File: src/rtl/ps2_pkg.sv
// Shared types and constants for the PS/2 receive path.
package ps2_pkg;

  typedef enum logic [1:0] {
    ST_IDLE   = 2'd0,
    ST_DATA   = 2'd1,
    ST_PARITY = 2'd2,
    ST_STOP   = 2'd3
  } ps2_state_t;

  localparam logic [7:0] PS2_PFX_EXT = 8'hE0;
  localparam logic [7:0] PS2_PFX_REL = 8'hF0;

endpackage

File: src/rtl/ps2_sync_filter.sv
// Two-flop synchronisers for both PS/2 lines plus a persistence filter on the clock line.
module ps2_sync_filter #(
  parameter int FILTER_LEN = 8
) (
  input  logic clk,
  input  logic reset_n,
  input  logic i_ps2_clk,
  input  logic i_ps2_data,
  output logic o_clk_fall,
  output logic o_data_sync
);

  localparam logic [7:0] CNT_LAST = 8'(FILTER_LEN - 1);

  logic       r_clk_s1;
  logic       r_clk_s2;
  logic       r_dat_s1;
  logic       r_dat_s2;
  logic       r_filt;
  logic [7:0] r_cnt;
  logic       r_fall;
  logic       w_flip;

  // The filtered level flips only after FILTER_LEN consecutive mismatching samples.
  assign w_flip = (r_clk_s2 != r_filt) && (r_cnt == CNT_LAST);

  always_ff @(posedge clk or negedge reset_n) begin
    if (!reset_n) begin
      r_clk_s1 <= 1'b1;
      r_clk_s2 <= 1'b1;
      r_dat_s1 <= 1'b1;
      r_dat_s2 <= 1'b1;
      r_filt   <= 1'b1;
      r_cnt    <= 8'd0;
      r_fall   <= 1'b0;
    end else begin
      r_clk_s1 <= i_ps2_clk;
      r_clk_s2 <= r_clk_s1;
      r_dat_s1 <= i_ps2_data;
      r_dat_s2 <= r_dat_s1;
      r_fall   <= w_flip && !r_clk_s2;
      if (r_clk_s2 == r_filt || w_flip) begin
        r_cnt <= 8'd0;
      end else begin
        r_cnt <= r_cnt + 8'd1;
      end
      if (w_flip) begin
        r_filt <= r_clk_s2;
      end
    end
  end

  assign o_clk_fall  = r_fall;
  assign o_data_sync = r_dat_s2;

endmodule

File: src/rtl/ps2_rx_decoder.sv
// PS/2 frame receiver: framing/parity check, timeout abort and E0/F0 prefix folding.
module ps2_rx_decoder
  import ps2_pkg::*;
#(
  parameter int FILTER_LEN     = 8,
  parameter int TIMEOUT_CYCLES = 16384
) (
  input  logic       clk,
  input  logic       reset_n,
  input  logic       ps2_clk,
  input  logic       ps2_data,
  output logic [7:0] code,
  output logic       extended,
  output logic       released,
  output logic       code_valid,
  output logic       err,
  output logic       busy
);

  localparam int          TW       = (TIMEOUT_CYCLES > 2) ? $clog2(TIMEOUT_CYCLES) : 1;
  localparam logic [TW-1:0] TMO_LAST = TW'(TIMEOUT_CYCLES - 1);

  ps2_state_t    r_state;
  ps2_state_t    w_state_next;
  logic [2:0]    r_bitcnt;
  logic [7:0]    r_shift;
  logic          r_parity;
  logic [TW-1:0] r_tmo;
  logic          r_ext_pend;
  logic          r_rel_pend;
  logic [7:0]    r_code;
  logic          r_extended;
  logic          r_released;
  logic          r_code_valid;
  logic          r_err;

  logic w_fall;
  logic w_data;
  logic w_timeout;
  logic w_stop_evt;
  logic w_frame_ok;

  ps2_sync_filter #(
    .FILTER_LEN (FILTER_LEN)
  ) u_sync_filter (
    .clk         (clk),
    .reset_n     (reset_n),
    .i_ps2_clk   (ps2_clk),
    .i_ps2_data  (ps2_data),
    .o_clk_fall  (w_fall),
    .o_data_sync (w_data)
  );

  // A fall event in the same cycle as an expiring counter takes precedence.
  assign w_timeout  = (r_state != ST_IDLE) && !w_fall && (r_tmo == TMO_LAST);
  assign w_stop_evt = w_fall && (r_state == ST_STOP);
  assign w_frame_ok = w_data && (^{r_shift, r_parity});

  always_ff @(posedge clk or negedge reset_n) begin
    if (!reset_n) begin
      r_state <= ST_IDLE;
    end else begin
      r_state <= w_state_next;
    end
  end

  always_comb begin
    w_state_next = r_state;
    case (r_state)
      ST_IDLE:   if (w_fall && !w_data) w_state_next = ST_DATA;
      ST_DATA:   if (w_fall && r_bitcnt == 3'd7) w_state_next = ST_PARITY;
      ST_PARITY: if (w_fall) w_state_next = ST_STOP;
      ST_STOP:   if (w_fall) w_state_next = ST_IDLE;
      default:   w_state_next = ST_IDLE;
    endcase
    if (w_timeout) begin
      w_state_next = ST_IDLE;
    end
  end

  always_ff @(posedge clk or negedge reset_n) begin
    if (!reset_n) begin
      r_bitcnt <= 3'd0;
      r_shift  <= 8'd0;
      r_parity <= 1'b0;
      r_tmo    <= '0;
    end else begin
      if (w_fall || r_state == ST_IDLE) begin
        r_tmo <= '0;
      end else begin
        r_tmo <= r_tmo + 1'b1;
      end
      if (w_fall) begin
        case (r_state)
          ST_IDLE:   r_bitcnt <= 3'd0;
          ST_DATA: begin
            r_shift  <= {w_data, r_shift[7:1]};
            r_bitcnt <= r_bitcnt + 3'd1;
          end
          ST_PARITY: r_parity <= w_data;
          default:   ;
        endcase
      end
    end
  end

  always_ff @(posedge clk or negedge reset_n) begin
    if (!reset_n) begin
      r_ext_pend   <= 1'b0;
      r_rel_pend   <= 1'b0;
      r_code       <= 8'h00;
      r_extended   <= 1'b0;
      r_released   <= 1'b0;
      r_code_valid <= 1'b0;
      r_err        <= 1'b0;
    end else begin
      r_code_valid <= 1'b0;
      r_err        <= 1'b0;
      if (w_stop_evt) begin
        if (!w_frame_ok) begin
          r_err      <= 1'b1;
          r_ext_pend <= 1'b0;
          r_rel_pend <= 1'b0;
        end else if (r_shift == PS2_PFX_EXT) begin
          r_ext_pend <= 1'b1;
        end else if (r_shift == PS2_PFX_REL) begin
          r_rel_pend <= 1'b1;
        end else begin
          r_code       <= r_shift;
          r_extended   <= r_ext_pend;
          r_released   <= r_rel_pend;
          r_code_valid <= 1'b1;
          r_ext_pend   <= 1'b0;
          r_rel_pend   <= 1'b0;
        end
      end else if (w_timeout) begin
        r_err      <= 1'b1;
        r_ext_pend <= 1'b0;
        r_rel_pend <= 1'b0;
      end
    end
  end

  assign code       = r_code;
  assign extended   = r_extended;
  assign released   = r_released;
  assign code_valid = r_code_valid;
  assign err        = r_err;
  assign busy       = (r_state != ST_IDLE);

endmodule

File: config.mk
export PLATFORM = ihp-sg13g2
export DESIGN_NAME = ps2_rx_decoder
export DESIGN_NICKNAME = d
export VERILOG_FILES = /design/src/rtl/ps2_pkg.sv /design/src/rtl/ps2_sync_filter.sv /design/src/rtl/ps2_rx_decoder.sv
export SDC_FILE = /design/constraint.sdc
export NUM_CORES = 1
export LEC_CHECK = 0
export ABC_AREA = 1
export ABC_CLOCK_PERIOD_IN_PS = 2230
export BUFFER_PORTS_ARGS = -buffer_cell sg13g2_buf_2
export CORE_ASPECT_RATIO = 0.7
export CORE_MARGIN = 18
export CORE_UTILIZATION = 25
export DETAILED_ROUTE_END_ITERATION = 12
export HOLD_SLACK_MARGIN = 0.1
export PLACE_DENSITY = 0.52
export REMOVE_ABC_BUFFERS = 1
export SYNTH_ARGS = -nofsm -noshare
export SYNTH_HDL_FRONTEND = slang
export SYNTH_HIERARCHICAL = 1
export SYNTH_SLANG_ARGS = --single-unit
export TNS_END_PERCENT = 10
File: constraint.sdc
create_clock -name clk -period 2.23 [get_ports clk]
set_clock_uncertainty 0.2 [all_clocks]
set_input_delay 0.1115 -clock clk [delete_from_list [all_inputs] [get_ports clk]]
set_output_delay 0.1115 -clock clk [all_outputs]
set_load 0.03 [all_outputs]
After elaboration in Yosys (flattened, before gate mapping)
Index checks and enable logic that the tools add are counted.
{"block": "totals", "wordCells": 90, "inputBits": 4, "output_inout_bits": 13, "register_bits": 56}
{"block": "classes", "addsub": 3, "bitwise": 2, "n_mux": 25, "reduce_logical": 25, "eq_ne": 16}
{"operator": "$eq 8x8->1 const B", "n": 2}
{"operator": "$mux 1", "n": 16}
{"operator": "$add 14x1->14 const B", "n": 1}
{"operator": "$eq 14x14->1 const B", "n": 1}
{"operator": "$mux 14", "n": 1}
{"operator": "$mux 2", "n": 5}
{"operator": "$reduce_and 2->1", "n": 5}
{"operator": "$ne 3x3->1 const B", "n": 3}
{"operator": "$reduce_xor 9->1", "n": 1}
{"operator": "$add 8x1->8 const B", "n": 1}
{"operator": "$eq 8x3->1 const B", "n": 1}
{"operator": "$logic_and 1x1->1", "n": 8}
{"operator": "$mux 8", "n": 1}
{"operator": "$pmux 2 s4", "n": 1}
{"operator": "$reduce_and 4->1", "n": 2}
{"operator": "$ne 3x2->1 const B", "n": 2}
{"operator": "$pmux 3 s2", "n": 1}
{"operator": "$reduce_bool 2->1", "n": 3}
{"operator": "$eq 2x2->1 const B", "n": 2}
{"operator": "$ne 4x4->1 const B", "n": 1}
{"operator": "$add 3x1->3 const B", "n": 1}
{"operator": "$eq 3x3->1 const B", "n": 1}
{"operator": "$logic_not 1->1", "n": 3}
{"operator": "$eq 2x1->1 const B", "n": 1}
{"operator": "other kinds (5)", "n": 7}

Longest topological paths before layout
Gate-level depths: netlist (run 1).
{"block": "logic_depth", "word_depth": 5, "mapped_depth": 11, "ltp_nobuf": 11}

By module
The synthesis (run 1) kept the hierarchy.
{"module": "ps2_rx_decoder", "cells_each": 208, "n_inst": 1, "area_per_inst_um2": 3436.4}
{"module": "ps2_sync_filter", "cells_each": 57, "n_inst": 1, "area_per_inst_um2": 1039.7}

Worst setup path after synthesis (run 1)
OpenSTA, ideal clock, no wires.
{"block": "synth_timing", "kind": "register to register", "from": "register r_tmo[0]", "to": "register r_ext_pend", "t_required_ps": 1911, "path_stages_with_launch": 12, "setup_time_ps": 119, "slack_ps": 676, "t_arrival_ps": 1235, "period_less_slack_ps": 1554, "path_cell_list": "dfrbpq_1 > nand2_2 > nor3_2 > nand4_1 > nor3_2 > nand3_1 > nor3_2 > nand3_1 > nand2_2 > nand2_1 > nand2_1 > nand2_1"}
{"block": "synth_between", "elab_chain_len": 4}
{"item": "from (decl)", "line": "ps2_rx_decoder.sv:28", "source": "logic [TW-1:0] r_tmo;"}
{"item": "from (signal assigned)", "line": "ps2_rx_decoder.sv:91", "source": "r_tmo <= r_tmo + 1'b1;"}
{"item": "$eq 14x14->1", "line": "ps2_rx_decoder.sv:55", "source": "assign w_timeout = (r_state != ST_IDLE) && !w_fall && (r_tmo == TMO_LAST);"}
{"item": "$logic_and 1x1->1", "line": "ps2_rx_decoder.sv:55"}
{"item": "$reduce_bool 2->1 (no source line)"}
{"item": "$reduce_and 2->1 (no source line)"}
{"item": "to (signal assigned)", "line": "ps2_rx_decoder.sv:109", "source": "r_ext_pend <= 1'b0;"}
{"item": "to (signal assigned)", "line": "ps2_rx_decoder.sv:122", "source": "r_ext_pend <= 1'b0;"}
{"item": "to (signal assigned)", "line": "ps2_rx_decoder.sv:125", "source": "r_ext_pend <= 1'b1;"}
{"item": "to (decl)", "line": "ps2_rx_decoder.sv:29", "source": "logic r_ext_pend;"}
No other way between the ends.
A chain may end at the register's enable or synchronous reset.

Worst setup path in the final report (run 1)
{"block": "layout_timing", "from": "register r_tmo[1]", "to": "register r_state[1]"}
{"block": "layout_between", "elab_chain_len": 4, "elab_cells_between_ends": 8}
{"item": "$eq 14x14->1 (*)", "line": "ps2_rx_decoder.sv:55"}
{"item": "$logic_and 1x1->1 (*)", "line": "ps2_rx_decoder.sv:55"}
{"item": "$ne 3x2->1 (no source line) or $ne 3x3->1 (tied branches)"}
{"item": "$reduce_and 4->1 (no source line)"}
{"item": "to (signal assigned)", "line": "ps2_rx_decoder.sv:63", "source": "r_state <= w_state_next;"}
{"item": "to (decl)", "line": "ps2_rx_decoder.sv:23", "source": "ps2_state_t r_state;"}
Every way passes the cells marked *; elsewhere a longest branch is shown, timed or not.

==> flow_summary.yaml, run 1 <==
timing:
  fmax_ghz: 0.559
  drv_slew: 0
  drv_fanout: 0
  finalCriticalPeriod_ns: 1.79
  rsz0062_at_grt: "false"
  finalHoldViolations: 0
  fin_ws_ns: 0.442
  hold_slack_ns: 0.101
  setup_viol: 0
  fin_crit_sh: 0.802
  fin_tns_setup_ns: 0
  worst_slew_pin_slew_ns: 0.234
  relSlewSlack: 0.907
clock_network:
  cts_max_path_buffers: 2
  h-tree-depth: 3
  cts_tree: "built"
  cts.clk_slew.worst_paths_ns: 0.03
  cts_made_buffers: 9
  cts-root-buf: "buf_8"
  insertion_delay_ns: 0.18
  post_cts_resized: 0
  cts_sinks: 56
synthesis:
  postSynthCellCount: 265
  synth_warnings: 4
  synth.distinct_cells: 22
  ys_seq_area_frac: 0.613
  ys_ff_latch: 56
  synth_flop_cell: "dfrbpq_1"
  synth_area_mm2: 0.00448
  avgSynthCellArea_um2: 16.9
power_and_ir_drop:
  ir_drop_uv: 8750
  powerDensity_mw_per_mm2: 385
  p_leak_nw: 785
global_routing:
  grt_pass1_wl_um: 11000
  antenna_found_initial: 0
  grt_start_max_net_pins: 9
  grt_pass1_vias: 1945
  grt_overflow: 0
  grtUsageTotal: 0.0335
die:
  die_height_um: 148
  n_tap_cell: 0
  die-area_mm2: 0.0290
  die_x_um: 196
  ios: 17
  rows: 29
  start_util: 0.256
  fp.coreArea_mm2: 0.0175
finish:
  drive_above_1_share: 0.107
  final_nets: 323
  fin_cells: 317
  area_growth_pct: 15.6
  antenna_cells: 0
setup_path:
  crit_family: "simple AND/OR/NAND/NOR gates"
  crit_chain: "nand2_2 -> nor3_2 -> nand4_1 -> nor3_2 -> nand3_1 -> nor3_2 -> nand3_1 -> nor2b_1 -> a21oi_1"
  crit_top_cell: "nor3_2"
  slowest_delay_ns: 0.24
  critPathMaxFanout: 6
  worstPathArrival_ns: 1.63
  start_kind: "flip-flop"
  cp_num_buf_inv: 0
  cp.required_ns: 2.08
  path_class: "reg -> reg"
  crit_slowest_cell: "nand3_1"
  end_kind: "flip-flop"
place:
  portBuffers: 16
  place_inst: 292
  routabilityCongestion: 0.456
  dp_hpwl_um: 4870
  pre_cts_ws_ns: 0.479
drt:
  ant_nets: 0
  wire_per_inst_um: 20.4
  vias_per_cell: 5.64
  dr.pass1.iters: 4
  wl_um: 6480
  route.vias.total: 1787
  drc: 0
  drt_iter0_markers: 96
worst_hold_path:
  hold_path_class: "reg -> reg"
status:
  status: "finished, final reports clean"
run:
  drv_cap: 0
==> what timing repair did <==
action,4_1_cts,5_1_grt
hold buffers,16,0
setup buffers,0,0
hold endpoints to repair,17,0
==> synth_stat cells, types with 3 or more instances <==
cell type / count / share of area
nand2_1: 39 / 0.063
nor2_1: 32 / 0.052
o21ai_1: 22 / 0.045
nor3_2: 4 / 0.015
nand3_1: 11 / 0.022
xnor2_1: 7 / 0.023
nand2_2: 3 / 0.0073
nand4_1: 4 / 0.0097
dfrbpq_1: 56 / 0.61
a21oi_1: 4 / 0.0081
buf_1: 3 / 0.0049
mux2_1: 3 / 0.012
nor3_1: 25 / 0.051
inv_1: 43 / 0.052
==> metal layers <==
layer / track usage / wire length (um) / vias up
Metal1: - / - / 999
Metal2: 0.0709 / 2970 / 786
Metal3: 0.0636 / 3500 / 2
Metal4: 0 / 4 / 0
Metal5: 0 / 0 / -
==> cells in the final DEF, fill, tap and decap left out <==
cell type	netlist	final
a22oi_1	1	1
nand3_1	11	11
nand4_1	4	4
nor2b_2	1	1
buf_8	0	9
nor3_2	4	4
buf_1	3	14
xor2_1	1	1
dlygate4sd3_1	0	16
nand2_1	39	39
nand3b_1	1	1
nor2_1	32	32
nand2b_2	1	1
buf_2	0	16
o21ai_1	22	22
nor3_1	25	25
inv_1	43	43
xnor2_1	7	7
mux2_1	3	3
dfrbpq_1	56	56
or2_1	1	1
nand2b_1	1	1
a21oi_1	4	4
nor2b_1	2	2
nand2_2	3	3
==> path summary, 6_finish.rpt <==
| path | from | slack (ns) | endpoint | depth (start not counted) |
|---|---|---|---|---|
| worst max-delay path | r_tmo[1]$_DFF_PN0_ | 0.44 | r_state[1]$_DFFE_PN0P_ | 9 |
| worst min-delay path | u_sync_filter/r_filt$_DFFE_PN1P_ | 0.10 | u_sync_filter/r_filt$_DFFE_PN1P_ | 2 |
| worst max register to register | r_tmo[1]$_DFF_PN0_ | 0.44 | r_state[1]$_DFFE_PN0P_ | 9 |
| worst min register to register | u_sync_filter/r_filt$_DFFE_PN1P_ | 0.10 | u_sync_filter/r_filt$_DFFE_PN1P_ | 2 |
| max in group asynchronous | reset_n | 0.98 | code_valid$_DFF_PN0_ | 4 |
| min in group asynchronous | reset_n | 0.33 | r_parity$_DFFE_PN0P_ | 2 |
==> registers in the layout, indices dropped and copies added (netlist names), 2 cells and up <==
register	cells
r_tmo	14
u_sync_filter/r_cnt	8
code	8
r_shift	8
r_state	2
r_bitcnt	3
==> worst reg2reg max path, delay by kind of cell (launching register included) <==
family             cells  stage delay, ns
DFF                    1            0.19
and+or+nand+nor        8            1.20
AOI/OAI and AO/OA      1            0.07
==> stage by stage <==
| step | power, W | area [um^2] | utilization |
|---|---|---|---|
| final | 0.00199 | 5170 | 0.296 |
| after global routing | 0.00206 | 5170 | 0.296 |
| after CTS | 0.00201 | 5170 | 0.296 |
| after detailed placement | 0.00147 | 4700 | 0.269 |
| after global placement | 0.00147 | 4700 | 0.269 |
| after floorplan | 0.00144 | 4450 | - |
==> report_power, final <==
part,switching [W],total (W),internal [W]
clock network,0.000229,0.000526,0.000297
logic,0.0000401,0.0000692,0.0000290
registers,0.00000927,0.00140,0.00139
==> final cells by class <==
class | instances | area, um^2
Clock buffer | 9 | 212
Fill cell | 1186 | 12300
Inverter | 43 | 234
Multi-Input combinational cell | 163 | 1480
Sequential cell | 56 | 2740
Timing Repair Buffer | 46 | 508
==> cells by family (layout without fill, tap and decap cells) <==
| kind of cell | Yosys count | after routing | share of synthesized area |
|---|---|---|---|
| AND/OR/NAND/NOR | 125 | 125 | 0.237 |
| flip-flops | 56 | 56 | 0.613 |
| buffers and inverters | 46 | 98 | 0.0572 |
| AO/OA/AOI/OAI | 27 | 27 | 0.0551 |
| XOR/XNOR | 8 | 8 | 0.0259 |
| multiplexers | 3 | 3 | 0.0122 |
No activity file was read; power rests on OpenSTA's default activity.
==> inputs of run 2 (changes only) <==
ABC_CLOCK_PERIOD_IN_PS = 1500   (was 2230)
PLACE_DENSITY = 0.54   (was 0.52)
clock period = 1.5 ns   (was 2.23 ns; I/O delays follow)
==> run 2 against run 1 <==
Compared with the run above:
- the flow now finishes with violations (setup timing)
- critical path depth rose by 1
- global-route usage about the same
- final cell count is 6.6% higher
- critical endpoint is now r_state[0]$_DFFE_PN0P_
==> flow_summary.yaml, run 2 (synthesis gave the netlist of run 1 again) <==
timing:
  fin_tns_setup_ns: -0.190
  worst_slew_pin_slew_ns: 0.208
  drv_slew: 0
  rsz0062_at_grt: "true"
  drv_fanout: 0
  finalCriticalPeriod_ns: 1.56
  relSlewSlack: 0.917
  fmax_ghz: 0.641
  setup_viol: 4
  fin_ws_ns: -0.0595
  finalHoldViolations: 0
  fin_crit_sh: 1.04
die:
  die-area_mm2: 0.0290
  fp.coreArea_mm2: 0.0175
  die_height_um: 148
  rows: 29
  ios: 17
  die_x_um: 196
  n_tap_cell: 0
  start_util: 0.256
power_and_ir_drop:
  combPwrFrac: 0.035
  seq_power_share: 0.703
  ir_drop_uv: 8510
  clock_power_share: 0.262
  power.net_switching_w: 0.000408
  p_leak_nw: 778
  p_int_w: 0.00255
  power_w: 0.00296
  powerDensity_mw_per_mm2: 555
  sw_frac_of_total: 0.138
clock_network:
  cts_max_path_buffers: 2
  h-tree-depth: 3
  insertion_delay_ns: 0.17
  cts-root-buf: "buf_8"
  cts_made_buffers: 9
  cts.clk_slew.worst_paths_ns: 0.03
  cts_tree: "built"
  cts_sinks: 56
place:
  routabilityCongestion: 0.453
  portBuffers: 16
  dp_hpwl_um: 5060
setup_path:
  start_kind: "flip-flop"
  cp_num_buf_inv: 0
  cp.required_ns: 1.36
  rrSetupSlack_ns: -0.06
  worstPathArrival_ns: 1.41
  crit_family: "simple AND/OR/NAND/NOR gates"
  path_class: "reg -> reg"
  crit_slowest_cell: "dfrbpq_1"
  slowest_delay_ns: 0.19
  end_kind: "flip-flop"
  crit_chain: "nand2_2 -> nor3_2 -> nand3_1 -> nor3_2 -> nand3_1 -> nor3_2 -> nand3_1 -> nand2_2 -> nand4_1 -> nand2_1"
  critPathMaxFanout: 3
global_routing:
  grt_pass1_vias: 1997
  use_metal3: 0.0600
  metal4_usage: 0
  grt_pass1_wl_um: 11100
  grt_overflow: 0
  grt_use_metal2: 0.0745
  grt_start_max_net_pins: 9
  globalRoute.busiestLayer: "Metal2"
  grtUsageTotal: 0.0332
  antenna_found_initial: 0
finish:
  final_common_cell: "dfrbpq_1"
  largest_reg_flops: 14
  area_growth_pct: 19.0
  drive_above_1_share: 0.118
  finish.utilization: 0.305
  antenna_cells: 0
  final_nets: 344
  final_cell_mix: "dfrbpq_1 (56), inv_1 (43), nand2_1 (38)"
  regMostFlops: "r_tmo"
drt:
  dr.pass1.iters: 4
  drc: 0
  route.vias.total: 1864
  wl_um: 6600
  drt_iter0_markers: 59
  ant_nets: 0
  vias_per_cell: 5.51
  wire_per_inst_um: 19.5
status:
  violations: "setup timing"
  status: "complete, but fails checks"
worst_hold_path:
  hold_path_class: "reg -> reg"
run:
  drv_cap: 0
-- run 2: changes by cell type in the layout (fill, tap and decap cells not counted) --
cell / previous run / this run
buf_1: 14 / 36
dlygate4sd3_1: 16 / 12
buf_4: 0 / 2
nor3_1: 25 / 23
nor3_2: 4 / 6
buf_2: 16 / 17
nand2_1: 39 / 38
nand2_2: 3 / 4
-- run 2: power groups by stage --
stage	Sequential [W]	Clock [W]	Combinational [W]
after CTS	0.00208	0.000796	0.000106
after floorplan	0.00210	0	0.0000440
after detailed placement	0.00210	0	0.0000867
after global routing	0.00208	0.000853	0.000120
after global placement	0.00210	0	0.0000868
final	0.00208	0.000774	0.000104
-- run 2: worst paths after layout --
kind                                         from                               end  cells past startpoint
min                        r_ext_pend$_DFFE_PN0P_            r_ext_pend$_DFFE_PN0P_                      2
min in group asynchronous                 reset_n  u_sync_filter/r_cnt[1]$_DFF_PN0_                      2
max in group asynchronous                 reset_n               code[4]$_DFFE_PN0P_                      4
max                            r_tmo[1]$_DFF_PN0_            r_state[0]$_DFFE_PN0P_                     10
max reg2reg                    r_tmo[1]$_DFF_PN0_            r_state[0]$_DFFE_PN0P_                     10
min reg2reg                r_ext_pend$_DFFE_PN0P_            r_ext_pend$_DFFE_PN0P_                      2
-- run 2: worst min-delay path: stages, from the launching register on --
cell and delay (ns):
dfrbpq_1 0.18, nand2_1 0.04, nand2_1 0.04
-- run 2: per-stage QoR --
step	area, um^2	cells	hold WS [ns]	setup slack [ns]
after floorplan	4450	262	-0.0742	-0.0543
after global placement	4850	311	-0.0156	-0.0165
after detailed placement	4850	311	-0.0158	-0.0730
after CTS	5290	334	0.0967	-0.0354
after global routing	5330	338	0.111	-0.199
final	5330	338	0.0916	-0.0595
-- run 2: per-layer routing --
layer   part of all wire  wire [um]
Metal4           0.00045          3
Metal5                 0          0
Metal2              0.49       3210
Metal3              0.51       3390
-- run 2: timing repair --
action                                  CTS  global route
pin swaps                                 1             6
resized for setup                         3             1
hold endpoints to repair                 13             0
hold buffers                             12             0
endpoints found under the setup margin   11            17
setup buffers                             2             4
-- run 2: cell type report --
class                           instances  area (um^2)
Sequential cell                        56         2740
Inverter                               43          234
Timing Repair Buffer                   67          640
Multi-Input combinational cell        163         1500
Clock buffer                            9          212
Fill cell                            1175        12100
==> inputs of run 3 (changes only) <==
ABC_CLOCK_PERIOD_IN_PS = 1340   (was 1500)
clock period = 1.34 ns   (was 1.5 ns; I/O delays follow)
==> run 3 against run 2 <==
Compared with the run above:
- the run still ends with setup timing unresolved
- critical path depth increased by 2
- largest cell class unchanged
- count of clock-buffer cells in the layout unchanged
- register-to-register slack got worse by 0.13 ns
- clock power increased by 14%
- fmax increased by 1.8%
- die area unchanged
- worst setup slack got worse by 0.13 ns
- critical endpoint is now r_rel_pend$_DFFE_PN0P_
- non-clock buffer count increased by 20
- global-route usage about the same
==> flow_summary.yaml, run 3 (synthesis gave the netlist of run 1 again) <==
timing:
  drv_slew: 0
  finalCriticalPeriod_ns: 1.53
  fin_crit_sh: 1.14
  relSlewSlack: 0.914
  fmax_ghz: 0.653
  finalHoldViolations: 0
  setup_viol: 18
  worst_slew_pin_slew_ns: 0.216
  drv_fanout: 0
  rsz0062_at_grt: "true"
  fin_ws_ns: -0.192
power_and_ir_drop:
  p_int_w: 0.00285
  seq_power_share: 0.700
  sw_frac_of_total: 0.141
  powerDensity_mw_per_mm2: 604
  p_leak_nw: 765
  combPwrFrac: 0.036
  ir_drop_uv: 15100
  clock_power_share: 0.264
  power.net_switching_w: 0.000469
drt:
  wire_per_inst_um: 18.5
  wl_um: 6640
  drc: 0
  vias_per_cell: 5.29
  route.vias.total: 1895
  drt_iter0_markers: 40
  ant_nets: 0
  dr.pass1.iters: 4
clock_network:
  cts.clk_slew.worst_paths_ns: 0.03
  cts_sinks: 56
  insertion_delay_ns: 0.18
  cts-root-buf: "buf_8"
  cts_made_buffers: 9
  cts_tree: "built"
  h-tree-depth: 3
  cts_max_path_buffers: 2
setup_path:
  critPathMaxFanout: 3
  cp.required_ns: 1.20
  worstPathArrival_ns: 1.39
  path_class: "reg -> reg"
  end_kind: "flip-flop"
  start_kind: "flip-flop"
worst_hold_path:
  hold_path_class: "reg -> reg"
die:
  n_tap_cell: 0
  fp.coreArea_mm2: 0.0175
  die-area_mm2: 0.0290
  start_util: 0.256
  die_x_um: 196
  die_height_um: 148
  rows: 29
  ios: 17
finish:
  antenna_cells: 0
  final_nets: 364
  final_cell_mix: "dfrbpq_1 (55), buf_1 (51), inv_1 (43)"
  drive_above_1_share: 0.128
  final_common_cell: "dfrbpq_1"
  largest_reg_flops: 14
  regMostFlops: "r_tmo"
  finish.utilization: 0.315
  area_growth_pct: 22.9
status:
  violations: "setup timing"
  status: "complete, but fails checks"
place:
  routabilityCongestion: 0.453
  portBuffers: 16
  pre_cts_ws_ns: -0.194
  dp_hpwl_um: 4990
global_routing:
  grt_pass1_wl_um: 11000
  grt_start_max_net_pins: 9
  grt_overflow: 0
  grt_pass1_vias: 2037
  grtUsageTotal: 0.0328
  antenna_found_initial: 0
run:
  drv_cap: 0
## run 3: path summary, 6_finish.rpt
check,from,slack (ns),endpoint,depth (start not counted)
min in group asynchronous,reset_n,0.31,u_sync_filter/r_cnt[4]$_DFF_PN0_,2
min reg2reg,code[1]$_DFFE_PN0P_,0.1,code[1]$_DFFE_PN0P_,2
max,r_tmo[1]$_DFF_PN0_,-0.19,r_rel_pend$_DFFE_PN0P_,12
min,code[1]$_DFFE_PN0P_,0.1,code[1]$_DFFE_PN0P_,2
max reg2reg,r_tmo[1]$_DFF_PN0_,-0.19,r_rel_pend$_DFFE_PN0P_,12
max in group asynchronous,reset_n,0.30,r_tmo[1]$_DFF_PN0_,4
## run 3: per-layer routing
metal / up-vias / track usage / wire [um]
Metal3: 14 / 0.0593 / 3260
Metal4: 0 / 0 / 59
Metal1: 1087 / - / -
Metal2: 794 / 0.0737 / 3320
Metal5: - / 0 / 0
## run 3: critical path, cell delays in order (launching register included)
cell and delay [ns]:
dfrbpq_1 0.19, nand2_2 0.06, nor3_2 0.10, nand4_1 0.15
nor3_2 0.11, nand3_1 0.13, nor3_2 0.10, nand3_1 0.11
buf_2 0.11, nand2_2 0.04, nand2_1 0.05, nand2_1 0.04
nand2_1 0.04
## run 3: per-stage QoR
step | cell area [um^2] | total power (W) | hold slack, ns | cells | setup TNS (ns)
floorplan | 4450 | 0.00239 | -0.0822 | 262 | -2.05
global placement | 5030 | 0.00245 | -0.0220 | 334 | -2.07
detailed placement | 5030 | 0.00245 | -0.0207 | 334 | -2.74
CTS | 5480 | 0.00336 | 0.105 | 357 | -2.51
global route | 5500 | 0.00343 | 0.114 | 358 | -4.52
finish | 5500 | 0.00332 | 0.0983 | 358 | -2.02
## run 3: final cells by class
cell class                      count  area (um^2)
Fill cell                        1190        12000
Sequential cell                    56         2750
Multi-Input combinational cell    163         1500
Timing Repair Buffer               87          816
Inverter                           43          234
Clock buffer                        9          212
## run 3: timing repair
item / in CTS / in global routing
endpoints found under the hold margin: 19 / 0
resized for setup: 3 / 5
setup endpoints to repair: 19 / 20
setup buffers: 1 / 1
hold buffers: 13 / 0
## run 3: power by group through the flow
stage / Clock, W / Combinational, W / Sequential, W
finish: 0.000879 / 0.000120 / 0.00233
global route: 0.000970 / 0.000136 / 0.00233
CTS: 0.000909 / 0.000122 / 0.00232
detailed placement: 0 / 0.000102 / 0.00235
global placement: 0 / 0.0000996 / 0.00235
floorplan: 0 / 0.0000492 / 0.00235
